## src/rtl/stack_pkg.sv

```systemverilog
// Shared types and constants for the data-stack sequencer.
package stack_pkg;

    localparam int DW_DEFAULT        = 3;
    localparam int MEM_DEPTH_DEFAULT = 8;
    localparam int AW_DEFAULT        = 3;

    typedef enum logic [2:0] {
        OP_NOP  = 3'd0,
        OP_PUSH = 3'd1,
        OP_DROP = 3'd2,
        OP_DUP  = 3'd3,
        OP_SWAP = 3'd4,
        OP_OVER = 3'd5,
        OP_NIP  = 3'd6,
        OP_CLR  = 3'd7
    } op_e;

    typedef enum logic [1:0] {
        ST_IDLE  = 2'd0,
        ST_FETCH = 2'd1,
        ST_FILL  = 2'd2
    } state_e;

    // Minimum stack depth each opcode needs before it may execute.
    localparam logic [1:0] REQ_NOP  = 2'd0;
    localparam logic [1:0] REQ_PUSH = 2'd0;
    localparam logic [1:0] REQ_DROP = 2'd1;
    localparam logic [1:0] REQ_DUP  = 2'd1;
    localparam logic [1:0] REQ_SWAP = 2'd2;
    localparam logic [1:0] REQ_OVER = 2'd2;
    localparam logic [1:0] REQ_NIP  = 2'd2;
    localparam logic [1:0] REQ_CLR  = 2'd0;

    function automatic logic [1:0] op_req_depth(input op_e op);
        logic [1:0] req;
        req = REQ_NOP;
        case (op)
            OP_PUSH: req = REQ_PUSH;
            OP_DROP: req = REQ_DROP;
            OP_DUP:  req = REQ_DUP;
            OP_SWAP: req = REQ_SWAP;
            OP_OVER: req = REQ_OVER;
            OP_NIP:  req = REQ_NIP;
            OP_CLR:  req = REQ_CLR;
            default: req = REQ_NOP;
        endcase
        return req;
    endfunction

    function automatic logic op_grows(input op_e op);
        return (op == OP_PUSH) || (op == OP_DUP) || (op == OP_OVER);
    endfunction

endpackage

```

## src/rtl/stack_depth_chk.sv

```systemverilog
// Combinational depth guard: decides whether an opcode may execute at the current depth.
module stack_depth_chk
    import stack_pkg::*;
#(
    parameter int AW        = AW_DEFAULT,
    parameter int MEM_DEPTH = MEM_DEPTH_DEFAULT
) (
    input  logic [2:0]    op_i,
    input  logic [AW+1:0] depth_i,
    output logic          exec_o,
    output logic          ovf_hit_o,
    output logic          unf_hit_o
);

    localparam logic [AW+1:0] DEPTH_FULL = (AW+2)'(MEM_DEPTH + 2);

    op_e        op_w;
    logic [1:0] req_w;

    always_comb begin
        op_w      = op_e'(op_i);
        req_w     = op_req_depth(op_w);
        unf_hit_o = depth_i < (AW+2)'(req_w);
        ovf_hit_o = !unf_hit_o && op_grows(op_w) && (depth_i == DEPTH_FULL);
        exec_o    = !unf_hit_o && !ovf_hit_o;
    end

endmodule

```

## src/rtl/stack_seq.sv

```systemverilog
// Data-stack sequencer: drives T/N load strobes and the spill/fill RAM below them.
// Build option STACK_ERR_TRAP_EN makes ovf/unf sticky and blocks all ops but CLR while set.
module stack_seq
    import stack_pkg::*;
#(
    parameter int DW        = DW_DEFAULT,
    parameter int MEM_DEPTH = MEM_DEPTH_DEFAULT,
    parameter int AW        = AW_DEFAULT
) (
    input  logic          clk,
    input  logic          rst_n,
    input  logic          op_valid,
    output logic          op_ready,
    input  logic [2:0]    op,
    input  logic [DW-1:0] lit,
    input  logic [DW-1:0] t_q,
    input  logic [DW-1:0] n_q,
    output logic [DW-1:0] t_in,
    output logic          t_f,
    output logic [DW-1:0] n_in,
    output logic          n_f,
    output logic [AW-1:0] mem_addr,
    output logic          mem_we,
    output logic [DW-1:0] mem_wdata,
    input  logic [DW-1:0] mem_rdata,
    output logic [AW+1:0] depth,
    output logic          ovf,
    output logic          unf
);

    localparam logic [AW+1:0] DEPTH_TWO = (AW+2)'(2);

    state_e        state_q, state_d;
    logic [AW:0]   sp_q, sp_d;
    logic [AW+1:0] depth_q, depth_d;
    logic [DW-1:0] t_in_q, t_in_d;
    logic          t_f_q, t_f_d;
    logic [DW-1:0] n_in_q, n_in_d;
    logic          n_f_q, n_f_d;
    logic [AW-1:0] mem_addr_q, mem_addr_d;
    logic          mem_we_q, mem_we_d;
    logic [DW-1:0] mem_wdata_q, mem_wdata_d;
    logic          ovf_q, ovf_d;
    logic          unf_q, unf_d;

    op_e           op_w;
    logic          accept_w;
    logic          exec_w, ovf_hit_w, unf_hit_w;
    logic [AW:0]   sp_dec_w;

    stack_depth_chk #(
        .AW        (AW),
        .MEM_DEPTH (MEM_DEPTH)
    ) u_depth_chk (
        .op_i      (op),
        .depth_i   (depth_q),
        .exec_o    (exec_w),
        .ovf_hit_o (ovf_hit_w),
        .unf_hit_o (unf_hit_w)
    );

    always_comb begin
        op_w = op_e'(op);
`ifdef STACK_ERR_TRAP_EN
        op_ready = (state_q == ST_IDLE) && (!(ovf_q || unf_q) || (op_w == OP_CLR));
`else
        op_ready = (state_q == ST_IDLE);
`endif
        accept_w = op_valid && op_ready;
        sp_dec_w = sp_q - (AW+1)'(1);
    end

    always_comb begin
        state_d     = state_q;
        sp_d        = sp_q;
        depth_d     = depth_q;
        t_in_d      = t_in_q;
        t_f_d       = 1'b0;
        n_in_d      = n_in_q;
        n_f_d       = 1'b0;
        mem_addr_d  = mem_addr_q;
        mem_we_d    = 1'b0;
        mem_wdata_d = mem_wdata_q;
`ifdef STACK_ERR_TRAP_EN
        ovf_d       = ovf_q;
        unf_d       = unf_q;
`else
        ovf_d       = 1'b0;
        unf_d       = 1'b0;
`endif

        case (state_q)
            ST_IDLE: begin
                if (accept_w) begin
                    ovf_d = ovf_d | ovf_hit_w;
                    unf_d = unf_d | unf_hit_w;
                    if (exec_w) begin
                        case (op_w)
                            OP_PUSH, OP_DUP, OP_OVER: begin
                                // N spills to RAM only once both T and N hold live entries.
                                if (depth_q >= DEPTH_TWO) begin
                                    mem_we_d    = 1'b1;
                                    mem_addr_d  = sp_q[AW-1:0];
                                    mem_wdata_d = n_q;
                                    sp_d        = sp_q + (AW+1)'(1);
                                end
                                n_in_d  = t_q;
                                n_f_d   = 1'b1;
                                depth_d = depth_q + (AW+2)'(1);
                                if (op_w == OP_PUSH) begin
                                    t_in_d = lit;
                                    t_f_d  = 1'b1;
                                end else if (op_w == OP_OVER) begin
                                    t_in_d = n_q;
                                    t_f_d  = 1'b1;
                                end
                            end
                            OP_SWAP: begin
                                t_in_d = n_q;
                                t_f_d  = 1'b1;
                                n_in_d = t_q;
                                n_f_d  = 1'b1;
                            end
                            OP_DROP, OP_NIP: begin
                                if (op_w == OP_DROP) begin
                                    t_in_d = n_q;
                                    t_f_d  = 1'b1;
                                end
                                depth_d = depth_q - (AW+2)'(1);
                                // RAM holds entries below N: refill N from the top of RAM.
                                if (depth_q > DEPTH_TWO) begin
                                    mem_addr_d = sp_dec_w[AW-1:0];
                                    state_d    = ST_FETCH;
                                end
                            end
                            OP_CLR: begin
                                sp_d    = '0;
                                depth_d = '0;
`ifdef STACK_ERR_TRAP_EN
                                ovf_d   = 1'b0;
                                unf_d   = 1'b0;
`endif
                            end
                            default: ;
                        endcase
                    end
                end
            end
            ST_FETCH: begin
                state_d = ST_FILL;
            end
            ST_FILL: begin
                n_in_d  = mem_rdata;
                n_f_d   = 1'b1;
                sp_d    = sp_dec_w;
                state_d = ST_IDLE;
            end
            default: begin
                state_d = ST_IDLE;
            end
        endcase
    end

    always_ff @(posedge clk) begin
        if (!rst_n) begin
            state_q     <= ST_IDLE;
            sp_q        <= '0;
            depth_q     <= '0;
            t_in_q      <= '0;
            t_f_q       <= 1'b0;
            n_in_q      <= '0;
            n_f_q       <= 1'b0;
            mem_addr_q  <= '0;
            mem_we_q    <= 1'b0;
            mem_wdata_q <= '0;
            ovf_q       <= 1'b0;
            unf_q       <= 1'b0;
        end else begin
            state_q     <= state_d;
            sp_q        <= sp_d;
            depth_q     <= depth_d;
            t_in_q      <= t_in_d;
            t_f_q       <= t_f_d;
            n_in_q      <= n_in_d;
            n_f_q       <= n_f_d;
            mem_addr_q  <= mem_addr_d;
            mem_we_q    <= mem_we_d;
            mem_wdata_q <= mem_wdata_d;
            ovf_q       <= ovf_d;
            unf_q       <= unf_d;
        end
    end

    assign t_in      = t_in_q;
    assign t_f       = t_f_q;
    assign n_in      = n_in_q;
    assign n_f       = n_f_q;
    assign mem_addr  = mem_addr_q;
    assign mem_we    = mem_we_q;
    assign mem_wdata = mem_wdata_q;
    assign depth     = depth_q;
    assign ovf       = ovf_q;
    assign unf       = unf_q;

endmodule

```

## config.mk

```make
export PLATFORM = ihp-sg13g2
export DESIGN_NAME = stack_seq
export DESIGN_NICKNAME = d
export VERILOG_FILES = /design/src/rtl/stack_pkg.sv /design/src/rtl/stack_depth_chk.sv /design/src/rtl/stack_seq.sv
export SDC_FILE = /design/constraint.sdc
export NUM_CORES = 1
export LEC_CHECK = 0
export BUFFER_PORTS_ARGS = -buffer_cell sg13g2_buf_4
export CORE_AREA = 18 18 98 101
export CTS_CLUSTER_DIAMETER = 30
export DETAILED_ROUTE_END_ITERATION = 10
export DIE_AREA = 0 0 116 119
export PLACE_DENSITY = 0.77
export RECOVER_POWER = 50
export REMOVE_ABC_BUFFERS = 1
export SLEW_MARGIN = 20
export SYNTH_ARGS = -nofsm -noshare
export SYNTH_HDL_FRONTEND = slang
export SYNTH_SLANG_ARGS = --single-unit
```

## constraint.sdc

```tcl
create_clock -name clk -period 1.2 [get_ports clk]
set_input_delay 0.18 -clock clk [delete_from_list [all_inputs] [get_ports clk]]
set_output_delay 0.18 -clock clk [all_outputs]
set_load 0.03 [all_outputs]
```

## ihp-sg13g2_excerpts/config.mk

```make
# Some lines of ihp-sg13g2/config.mk
# A value set with ?= is a default, which the design's own settings replace.
export DONT_USE_CELLS += \
sg13g2_lgcp_1 \
sg13g2_sighold \
sg13g2_slgcp_1 \
sg13g2_dfrbp_2
export IO_PLACER_V ?= Metal2
export IO_PLACER_H ?= Metal3
export MIN_ROUTING_LAYER    ?= Metal2
export MAX_ROUTING_LAYER    ?= Metal5
```

## ihp-sg13g2_excerpts/tech.lef

```lef
# Some lines of ihp-sg13g2/lef/sg13g2_tech.lef
LAYER Metal1
  TYPE ROUTING ;
  DIRECTION HORIZONTAL ;
  PITCH 0.42 ;
  WIDTH 0.16 ;
END Metal1
LAYER Metal2
  TYPE ROUTING ;
  DIRECTION VERTICAL ;
  PITCH 0.48 ;
  WIDTH 0.20 ;
END Metal2
LAYER Metal3
  TYPE ROUTING ;
  DIRECTION HORIZONTAL ;
  PITCH 0.42 ;
  WIDTH 0.20 ;
END Metal3
LAYER Metal4
  TYPE ROUTING ;
  DIRECTION VERTICAL ;
  PITCH 0.48 ;
  WIDTH 0.20 ;
END Metal4
LAYER Metal5
  TYPE ROUTING ;
  DIRECTION HORIZONTAL ;
  PITCH 0.42 ;
  WIDTH 0.20 ;
END Metal5
# Some lines of ihp-sg13g2/lef/sg13g2_stdcell.lef
SITE CoreSite
  CLASS CORE ;
  SIZE 0.48 BY 3.78 ;
END CoreSite
```

## ihp-sg13g2_excerpts/setRC.tcl

```tcl
# Some lines of ihp-sg13g2/setRC.tcl
# kohm/um and pF/um, for estimates until the routed wires are extracted.
set_layer_rc -layer Metal2 -resistance 2.53519E-03 -capacitance 1.69121E-04
set_layer_rc -layer Metal3 -resistance 1.54329E-03 -capacitance 1.82832E-04
set_layer_rc -layer Metal4 -resistance 6.31424E-04 -capacitance 1.66454E-04
set_layer_rc -layer Metal5 -resistance 6.84051E-04 -capacitance 8.57431E-05
set_wire_rc -signal -resistance 2.07259E-03 -capacitance 1.73072E-04
set_wire_rc -clock -resistance 2.48603E-03 -capacitance 1.44812E-04
```

## ihp-sg13g2_excerpts/cells.lib

```liberty
/* An excerpt, not the whole library; the values are those that the flow read. Cells: for some kinds
   of gate, the type with the most total area after synthesis. Some cells of the worst setup path
   after synthesis are included. Some of that path's arcs have their delay table, in full. Of an
   arc's conditions, only those that set its delay on the path are kept. Other cells, attributes and
   tables are omitted. */
/* ihp-sg13g2/lib/sg13g2_stdcell_typ_1p20V_25C.lib */
library (sg13g2_stdcell_typ_1p20V_25C) {
  delay_model : table_lookup;
  capacitive_load_unit (1,pf);
  leakage_power_unit : "1pW";
  time_unit : "1ns";
  voltage_unit : "1V";
  input_threshold_pct_fall : 50;
  input_threshold_pct_rise : 50;
  nom_temperature : 25;
  nom_voltage : 1.2;
  output_threshold_pct_fall : 50;
  output_threshold_pct_rise : 50;
  slew_lower_threshold_pct_fall : 20;
  slew_lower_threshold_pct_rise : 20;
  slew_upper_threshold_pct_fall : 80;
  slew_upper_threshold_pct_rise : 80;
  operating_conditions (sg13g2_stdcell_typ_1p20V_25C) {
    process : 1;
    temperature : 25;
    voltage : 1.2;
  }
  lu_table_template (TIMING_DELAY_7x7ds1) {
    variable_1 : input_net_transition;
    variable_2 : total_output_net_capacitance;
  }
  cell (sg13g2_a21oi_1) {
    area : 9.072;
    cell_leakage_power : 114.477;
    pin (Y) {
      direction : "output";
      function : "!((A1*A2)+B1)";
    }
    pin (A1) {
      direction : "input";
      capacitance : 0.00301392;
    }
    pin (A2) {
      direction : "input";
      capacitance : 0.00304949;
    }
    pin (B1) {
      direction : "input";
      capacitance : 0.00287829;
    }
  }
  cell (sg13g2_a221oi_1) {
    area : 14.5152;
    pin (Y) {
      direction : "output";
      function : "!((A1*A2)+(B1*B2)+C1)";
      timing () {
        related_pin : "A2";
        timing_sense : negative_unate;
        timing_type : combinational;
        when : "(A1 * B1 * !B2 * !C1)";
        cell_rise (TIMING_DELAY_7x7ds1) {
          index_1 ("0.0186, 0.0966, 0.174, 0.3294, 0.6408, 1.263, 2.5074");
          index_2 ("0.001, 0.0234, 0.039, 0.0648, 0.108, 0.18, 0.3");
          values ( \
            "0.118621, 0.318279, 0.455509, 0.682144, 1.06126, 1.69295, 2.74547", \
            "0.148888, 0.349803, 0.48724, 0.714417, 1.09371, 1.72585, 2.77782", \
            "0.16945, 0.373222, 0.510878, 0.738071, 1.11769, 1.74922, 2.80309", \
            "0.200227, 0.415539, 0.554807, 0.782205, 1.16219, 1.79458, 2.84683", \
            "0.241427, 0.486626, 0.633852, 0.867223, 1.24912, 1.88153, 2.93511", \
            "0.2868, 0.592015, 0.759565, 1.01333, 1.41199, 2.05194, 3.10514", \
            "0.339234, 0.742133, 0.949066, 1.24206, 1.68704, 2.36914, 3.44898" \
          );
        }
      }
    }
    pin (A1) {
      direction : "input";
      capacitance : 0.00296655;
    }
    pin (A2) {
      direction : "input";
      capacitance : 0.00300247;
    }
    pin (B1) {
      direction : "input";
      capacitance : 0.00292453;
    }
    pin (B2) {
      direction : "input";
      capacitance : 0.00302059;
    }
    pin (C1) {
      direction : "input";
      capacitance : 0.0028559;
    }
  }
  cell (sg13g2_dfrbpq_1) {
    area : 48.9888;
    cell_leakage_power : 510.516;
    pin (Q) {
      direction : "output";
      function : "IQ";
      timing () {
        related_pin : "CLK";
        timing_sense : non_unate;
        timing_type : rising_edge;
        cell_rise (TIMING_DELAY_7x7ds1) {
          index_1 ("0.0186, 0.0966, 0.174, 0.3294, 0.6408, 1.263, 2.5074");
          index_2 ("0.001, 0.0234, 0.039, 0.0648, 0.108, 0.18, 0.3");
          values ( \
            "0.156312, 0.221556, 0.264872, 0.336742, 0.456284, 0.655461, 0.98727", \
            "0.193883, 0.259702, 0.303134, 0.374646, 0.494267, 0.693571, 1.02603", \
            "0.219552, 0.28525, 0.328671, 0.400172, 0.519756, 0.718981, 1.05283", \
            "0.258003, 0.323679, 0.367198, 0.438686, 0.558207, 0.75734, 1.0894", \
            "0.313349, 0.378983, 0.422406, 0.494019, 0.613563, 0.812697, 1.14462", \
            "0.389671, 0.455303, 0.498808, 0.570266, 0.689911, 0.889149, 1.22102", \
            "0.492522, 0.55849, 0.601935, 0.673454, 0.793027, 0.992345, 1.32417" \
          );
        }
      }
    }
    pin (CLK) {
      direction : "input";
      capacitance : 0.00276968;
    }
    pin (D) {
      direction : "input";
      capacitance : 0.00141962;
    }
    pin (RESET_B) {
      direction : "input";
      capacitance : 0.00508666;
    }
    ff (IQ,IQN) {
      clear : "RESET_B'";
      clocked_on : "CLK";
      next_state : "D";
    }
  }
  cell (sg13g2_nand2_1) {
    area : 7.2576;
    cell_leakage_power : 81.2456;
    pin (Y) {
      direction : "output";
      function : "!(A*B)";
    }
    pin (A) {
      direction : "input";
      capacitance : 0.00288593;
    }
    pin (B) {
      direction : "input";
      capacitance : 0.00297812;
    }
  }
  cell (sg13g2_nor2b_1) {
    area : 9.072;
    pin (Y) {
      direction : "output";
      function : "!(A+!B_N)";
      timing () {
        related_pin : "A";
        timing_sense : negative_unate;
        timing_type : combinational;
        cell_fall (TIMING_DELAY_7x7ds1) {
          index_1 ("0.0186, 0.0966, 0.174, 0.3294, 0.6408, 1.263, 2.5074");
          index_2 ("0.001, 0.0234, 0.039, 0.0648, 0.108, 0.18, 0.3");
          values ( \
            "0.0218649, 0.0737125, 0.108211, 0.165156, 0.260477, 0.419347, 0.684112", \
            "0.0430792, 0.119788, 0.157283, 0.215415, 0.310776, 0.469645, 0.734273", \
            "0.0544813, 0.15415, 0.198173, 0.261727, 0.359744, 0.518857, 0.783385", \
            "0.0687593, 0.205549, 0.262289, 0.339516, 0.449647, 0.615229, 0.880707", \
            "0.0872191, 0.280762, 0.358065, 0.460062, 0.597672, 0.79008, 1.07372", \
            "0.108967, 0.384378, 0.495463, 0.635317, 0.822715, 1.06855, 1.40809", \
            "0.130693, 0.515384, 0.677396, 0.882971, 1.1426, 1.48354, 1.92662" \
          );
        }
      }
    }
    pin (A) {
      direction : "input";
      capacitance : 0.00292348;
    }
    pin (B_N) {
      direction : "input";
      capacitance : 0.00226593;
    }
  }
}
```

Word-level counts from Yosys, hierarchy flattened
Cells that the tools add are included.
- register bits after elaboration: 28
- bits in latches: 0
- memory bits (writable): 0
- ROM bits: 0
- output and inout bits: 23
- logic and storage cells: 100
- memories: 0
- add/sub/neg operators: 4
- $mul: 0
- div/mod/pow operators: 0
- order comparisons: 3
- equal/unequal tests: 21
- shifts and indexed selects: 0
- mux-type cells: 32
- bitwise gates (word level): 0
- reduce and logical (&&, ||, !) cells: 28
- operators with widths (kind ; count):
    2-to-1 mux 3 bit ; 8
    one-hot mux 4 bit (2 select lines) ; 2
    AND reduction 4 bit ; 4
    one-hot mux 5 bit (3 select lines) ; 1
    AND reduction 5 bit ; 3
    == test 3 bit (second input constant) ; 4
    2-to-1 mux 4 bit ; 3
    one-hot mux 3 bit (2 select lines) ; 2
    AND reduction 6 bit ; 2
    one-hot mux 3 bit (3 select lines) ; 1
    2-to-1 mux 2 bit ; 4
    inequality test 2 x 1 -> 1 bit (second input constant) ; 4
    inequality test 2 bit (second input constant) ; 4
    one-hot mux 2 bit (2 select lines) ; 2
    2-to-1 mux 1 bit ; 7
    == test 3 x 2 -> 1 bit (second input constant) ; 2
    nonzero test 3 bit ; 2
    OR reduction 3 bit ; 2
    adder 5 x 1 -> 5 bit (second input constant) ; 1
    == test 5 x 4 -> 1 bit (second input constant) ; 1
    greater-or-equal comparator 5 x 2 -> 1 bit (second input constant) ; 1
    > comparator 5 x 2 -> 1 bit (second input constant) ; 1
    < comparator 5 x 2 -> 1 bit ; 1
    subtractor 5 x 1 -> 5 bit (second input constant) ; 1
    18 further kinds ; 25

Depth between registers and ports, before layout
- word-level depth: 12
- mapped depth: 7
- depth with buffers taken out: 5

Modules after synthesis
From an unflattened synthesis, not the netlist that was laid out.
- cell total of the unflattened synthesis: 195
- area, all modules: 3013.6 um^2
- by module, submodules not included (module ; instances ; cells each ; area an instance (um^2) ; seq. area each (um^2)):
    stack_seq ; 1 ; 185 ; 2903.0 ; 1322.7
    stack_depth_chk ; 1 ; 10 ; 110.7 ; 0.0

Worst setup path after synthesis
OpenSTA, ideal clock, no wires.
- path kind: flip-flop to flip-flop
- from: reg depth_q[1] (netlist: depth[1])
- to: reg n_in_q[0] (netlist: n_in[0])
- arrival: 1.148 ns
- path slack: -0.070 ns
- stages on the path, launching flop included: 7
- path buffers: 1
- cells stage by stage: dfrbpq_1 > buf_4 > nor2b_1 > a221oi_1 > nor4_1 > nor2_2 > mux2_1
- word-level cells in the longest chain between the ends: 8
- elaborated cells on any way between the ends: 9
- those cells by class: order compare: 1; eq/ne: 2; reduce/logical: 6
- ends and longest elaborated chain (element ; RTL line ; source):
    start: declaration ; stack_seq.sv:35 ; logic [AW+1:0] depth_q, depth_d;
    start signal: assignment ; stack_seq.sv:181 ; depth_q <= depth_d;
    < comparator 5 x 2 -> 1 bit ; stack_depth_chk.sv:23 ; unf_hit_o = depth_i < (AW+2)'(req_w);
    logical NOT 1 bit ; stack_depth_chk.sv:24, stack_depth_chk.sv:25 ;
    logical AND 1 bit (2 in a row) ; stack_depth_chk.sv:24 ; ovf_hit_o = !unf_hit_o && op_grows(op_w) && (depth_i == DEPTH_FULL);
    logical NOT 1 bit ; stack_depth_chk.sv:25 ; exec_o = !unf_hit_o && !ovf_hit_o;
    logical AND 1 bit * ; stack_depth_chk.sv:25 ;
    inequality test 2 x 1 -> 1 bit (no line) * ; -- ;
    AND reduction 4 bit (no line) * ; -- ;
    end signal: assignment ; stack_seq.sv:184 ; n_in_q <= n_in_d;
    end: declaration ; stack_seq.sv:38 ; logic [DW-1:0] n_in_q, n_in_d;
Every way passes the cells marked *; elsewhere a longest branch is shown, timed or not.
A chain may end at the register's enable or synchronous reset.

Worst setup path after layout
- from: reg depth_q[4] (netlist: depth[4])
- to: reg depth_q[3] (netlist: depth[3])
- word-level cells in the longest chain between the ends: 7
- elaborated cells on any way between the ends: 8
- those cells by class: order compare: 1; eq/ne: 1; reduce/logical: 6
- ends and longest elaborated chain (element ; RTL line):
    < comparator 5 x 2 -> 1 bit ; stack_depth_chk.sv:23
    logical NOT 1 bit ; stack_depth_chk.sv:24, stack_depth_chk.sv:25
    logical AND 1 bit (2 in a row) ; stack_depth_chk.sv:24
    logical NOT 1 bit ; stack_depth_chk.sv:25
    logical AND 1 bit * ; stack_depth_chk.sv:25
    AND reduction 4 bit (no line) * ; --
Marks and branches as above.

The excerpt's cells in the synthesized netlist
- instances and area (cell ; count ; area of all instances (um^2)):
    dfrbpq_1 ; 27 ; 1322.7
    nand2_1 ; 25 ; 181.4
    a21oi_1 ; 18 ; 163.3
    nor2b_1 ; 5 ; 45.4
    a221oi_1 ; 2 ; 29.0
    other types (26) ; 133 ; 1367.9
    total ; 210 ; 3109.8

Slew, load and delay along the worst setup path after synthesis
OpenSTA, ideal clock, no wires.
- path kind: flip-flop to flip-flop
- launch clock arrival: 0.0000 ns
- arc by arc (cell ; timing arc ; transitions ; input transition (ns) ; fanout ; output load (pF) ; arc delay (ns)):
    dfrbpq_1 ; CLK -> Q ; rise -> rise ; 0.0000 ; 3 ; 0.0364 ; 0.2484
    buf_4 ; A -> X ; rise -> rise ; 0.1550 ; 10 ; 0.0287 ; 0.1583
    nor2b_1 ; A -> Y ; rise -> fall ; 0.0508 ; 1 ; 0.0030 ; 0.0360
    a221oi_1 ; A2 -> Y ; fall -> rise ; 0.0233 ; 5 ; 0.0195 ; 0.2854
    nor4_1 ; A -> Y ; rise -> fall ; 0.3085 ; 1 ; 0.0055 ; 0.1328
    nor2_2 ; B -> Y ; fall -> rise ; 0.0909 ; 4 ; 0.0183 ; 0.1124
    mux2_1 ; S -> X ; rise -> fall ; 0.1009 ; 1 ; 0.0014 ; 0.1744
- arrival: 1.1478 ns
- required time: 1.0782 ns
- path slack: -0.0696 ns

==> impl_metrics.yaml <==
sta:
  drv_fanout: 0
  drv_slew: 0
  rsz0062_at_grt: "false"
  worstMarginPinSlew_ns: 0.321
  skew_ns: 0.00483
  hold_violations: 0
  setup_viol_count_final: 0
  finalSetupTns_ns: 0
  max_freq_ghz: 0.884
  period_minus_slack_ns: 1.13
  relSlewSlack_pct: 87.2
  period_share_pct: 94.3
job:
  maxCapViolCount: 0
synthesis:
  yosysMostFrequentCell: "dfrbpq_1"
  synth_area_leaders: "dfrbpq_1 (43%), nand2_1 (5.8%), a21oi_1 (5.3%), mux2_1 (5.3%), nor2_1 (4.7%)"
  yosysTopAreaCellShare_pct: 42.5
  yosys_warnings: 1
  syn_inst: 210
  synth-seq-cells: 27
  ys_types: 31
  yosys-top-cells-count: "dfrbpq_1 (27), nand2_1 (25), nor2_1 (20)"
  syn_area_sq_um: 3110
  synthFlopType: "dfrbpq_1"
  avgSynthCellArea_sq_um: 14.8
  yosysTopAreaCell: "dfrbpq_1"
  ys_seq_area_share_pct: 42.5
layout:
  n_antenna_cell: 0
  final_cells: 303
  fin_nets: 322
  layout-drive-gt1-share_pct: 13.2
  fin_area_sq_um: 4000
  final_util_pct: 63.2
  nFillCells: 348
  synthToLayoutAreaGrowth_pct: 28.5
critical_path:
  worstPathMaxFanout: 5
  crit_chain: "or4_1, a221oi_1, buf_1, or3_1, o21ai_1, a21oi_1"
  critPathCaptureType: "flop"
  slowest_delay_ns: 0.22
  critPathLaunch: "depth[4]"
  critPathArrivalTime_ns: 1.21
  regToRegStartpoint: "depth[4]"
  worstSetupPathType: "reg -> reg"
  worstSetupEndpoint: "depth[3]"
  r2r_end: "depth[3]"
  reg2reg_depth: 6
  crit_slowest_cell: "or4_1"
  cp-start-kind: "flop"
  regToRegSetupSlack_ns: 0.07
  required_ns: 1.28
power:
  p_per_area_nw_per_um2: 476
  ir_worst_vdd_mv: 3.14
  power.leakage_nw: 165
routing:
  dr_total_vias: 1657
  avgViaCountPerCell: 5.47
  drt_pre_antenna_iters: 4
  wirelength_mm: 6.16
  drt_iter0_drc: 115
  routedWlPerCell_um: 20.3
  drc_errors: 0
  ant_nets: 0
placement:
  placed_area_sq_um: 4010
  dp_hpwl_mm: 4.96
  numPlacedInstances: 296
  numPortBuffers: 40
  place_congestion: 0.473
cts:
  cts_root_buf: "buf_4"
  cts_hold_buf: 0
  cts.sink_count: 27
  tritoncts: "built"
  cts_max_level: 2
  cts.clk_slew.worst_paths_ns: 0.05
  clock_path_buffers: 2
  clock_latency_ns: 0.20
  cts_made_buffers: 5
floorplan:
  die_w_um: 116
  die_y_um: 119
  initial_core_util_pct: 49.2
  fp.dieArea_sq_um: 13800
  taps: 0
  io_pins: 41
  row_count: 21
  core_sq_um: 6330
global_route:
  grt_start_max_net_pins: 9
  grt_first_pass_wirelength_mm: 10.1
  grt_pass1_vias: 1673
  grt_usage_pct: 6.44
  antenna_found_initial: 0
  gr-total-overflow: 0
min_path:
  hold_path_class: "in -> reg"
status:
  status: "finished, final reports clean"
==> report_power, final <==
group,internal [mW],switching (mW)
Clock,0.157,0.193
Combinational,0.129,0.158
Sequential,1.25,0.0118
==> worst max-delay path, delay by kind of cell, from the launching register on <==
kind	cells	cell delay (ns)
AOI/OAI and AO/OA	3	0.31
buffers and inverters	1	0.13
DFF	1	0.20
and+or+nand+nor	2	0.37
==> metrics by stage <==
step	total power, mW	hold WS, ns	setup slack [ns]
finish	1.90	0.158	0.0685
global route	1.98	0.154	0.00374
CTS	1.92	0.156	0.0522
detailed placement	1.58	0.291	0.0186
global placement	1.57	0.287	0.0277
floorplan	1.45	0.267	-0.0800
==> cells by family after synthesis <==
kind of cell              count (synthesis)  share of synthesized area [%]
xor gates and xnor gates                  6                           2.80
DFF                                      27                           42.5
buffers and inverters                    16                           4.32
other                                     1                          0.233
muxes                                     9                           5.25
AOI/OAI and AO/OA                        34                           10.4
and+or+nand+nor                         117                           34.4
==> worst min-delay path by stage <==
| stage | slack (ns) | startpoint | cells after the start | endpoint |
|---|---|---|---|---|
| 6_report | 0.16 | n_q[0] | 3 | mem_wdata[0] |
| 5_1_grt | 0.15 | n_q[0] | 3 | mem_wdata[0] |
| 3_5_place_dp | 0.29 | t_in[0] | 2 | t_in[0] |
| 4_1_cts | 0.16 | n_q[1] | 3 | mem_wdata[1] |
| 3_3_place_gp | 0.29 | t_in[2] | 2 | t_in[2] |
| 2_1_floorplan | 0.27 | rst_n | 1 | t_f |
==> timing repair <==
action | in CTS | in global routing
resized for setup | 0 | 8
setup buffers | 0 | 2
setup endpoints to repair | 0 | 19
==> metal layers <==
metal   vias to the layer above  wire, um  GRT usage, %
Metal3                       33      2650          9.58
Metal1                      904         -             -
Metal2                      720      3370          17.3
Metal5                        -         0             0
Metal4                        0       136             0
==> placed cells by master (no fill, tap or decap), types with 2 or more instances in the layout <==
master,instances
buf_1,45
tiehi,27
buf_4,26
nand2_1,25
dfrbpq_1,24
nor2_1,20
a21oi_1,18
and2_1,13
nand2b_1,11
o21ai_1,11
mux2_1,9
nor3_1,9
inv_1,7
nor2b_1,5
or2_1,5
nand3_1,5
xnor2_1,5
buf_2,4
nor4_1,3
nor4_2,3
and3_1,3
a22oi_1,3
nand4_1,3
nand3b_1,3
dfrbpq_2,3
or4_1,2
a221oi_1,2
and4_1,2
or3_1,2
nor3_2,2
==> state kept, by name, indices dropped and copies added, names as in the netlist, 2 cells and up <==
signal / cells
depth: 5
mem_addr: 3
mem_wdata: 3
n_in: 3
sp_q: 3
t_in: 3
state_q: 2
==> final cells by class <==
class	instances	area [sq um]	share of cell area (%)
clock buffer	5	72.6	1.82
clock inverter	1	5.44	0.136
inverter	6	32.7	0.817
multi-input combinational	166	1670	41.8
sequential	27	1330	33.2
tie	27	196	4.90
timing repair buffer	71	691	17.3
Note: power is estimated with default switching activity, not from simulation.
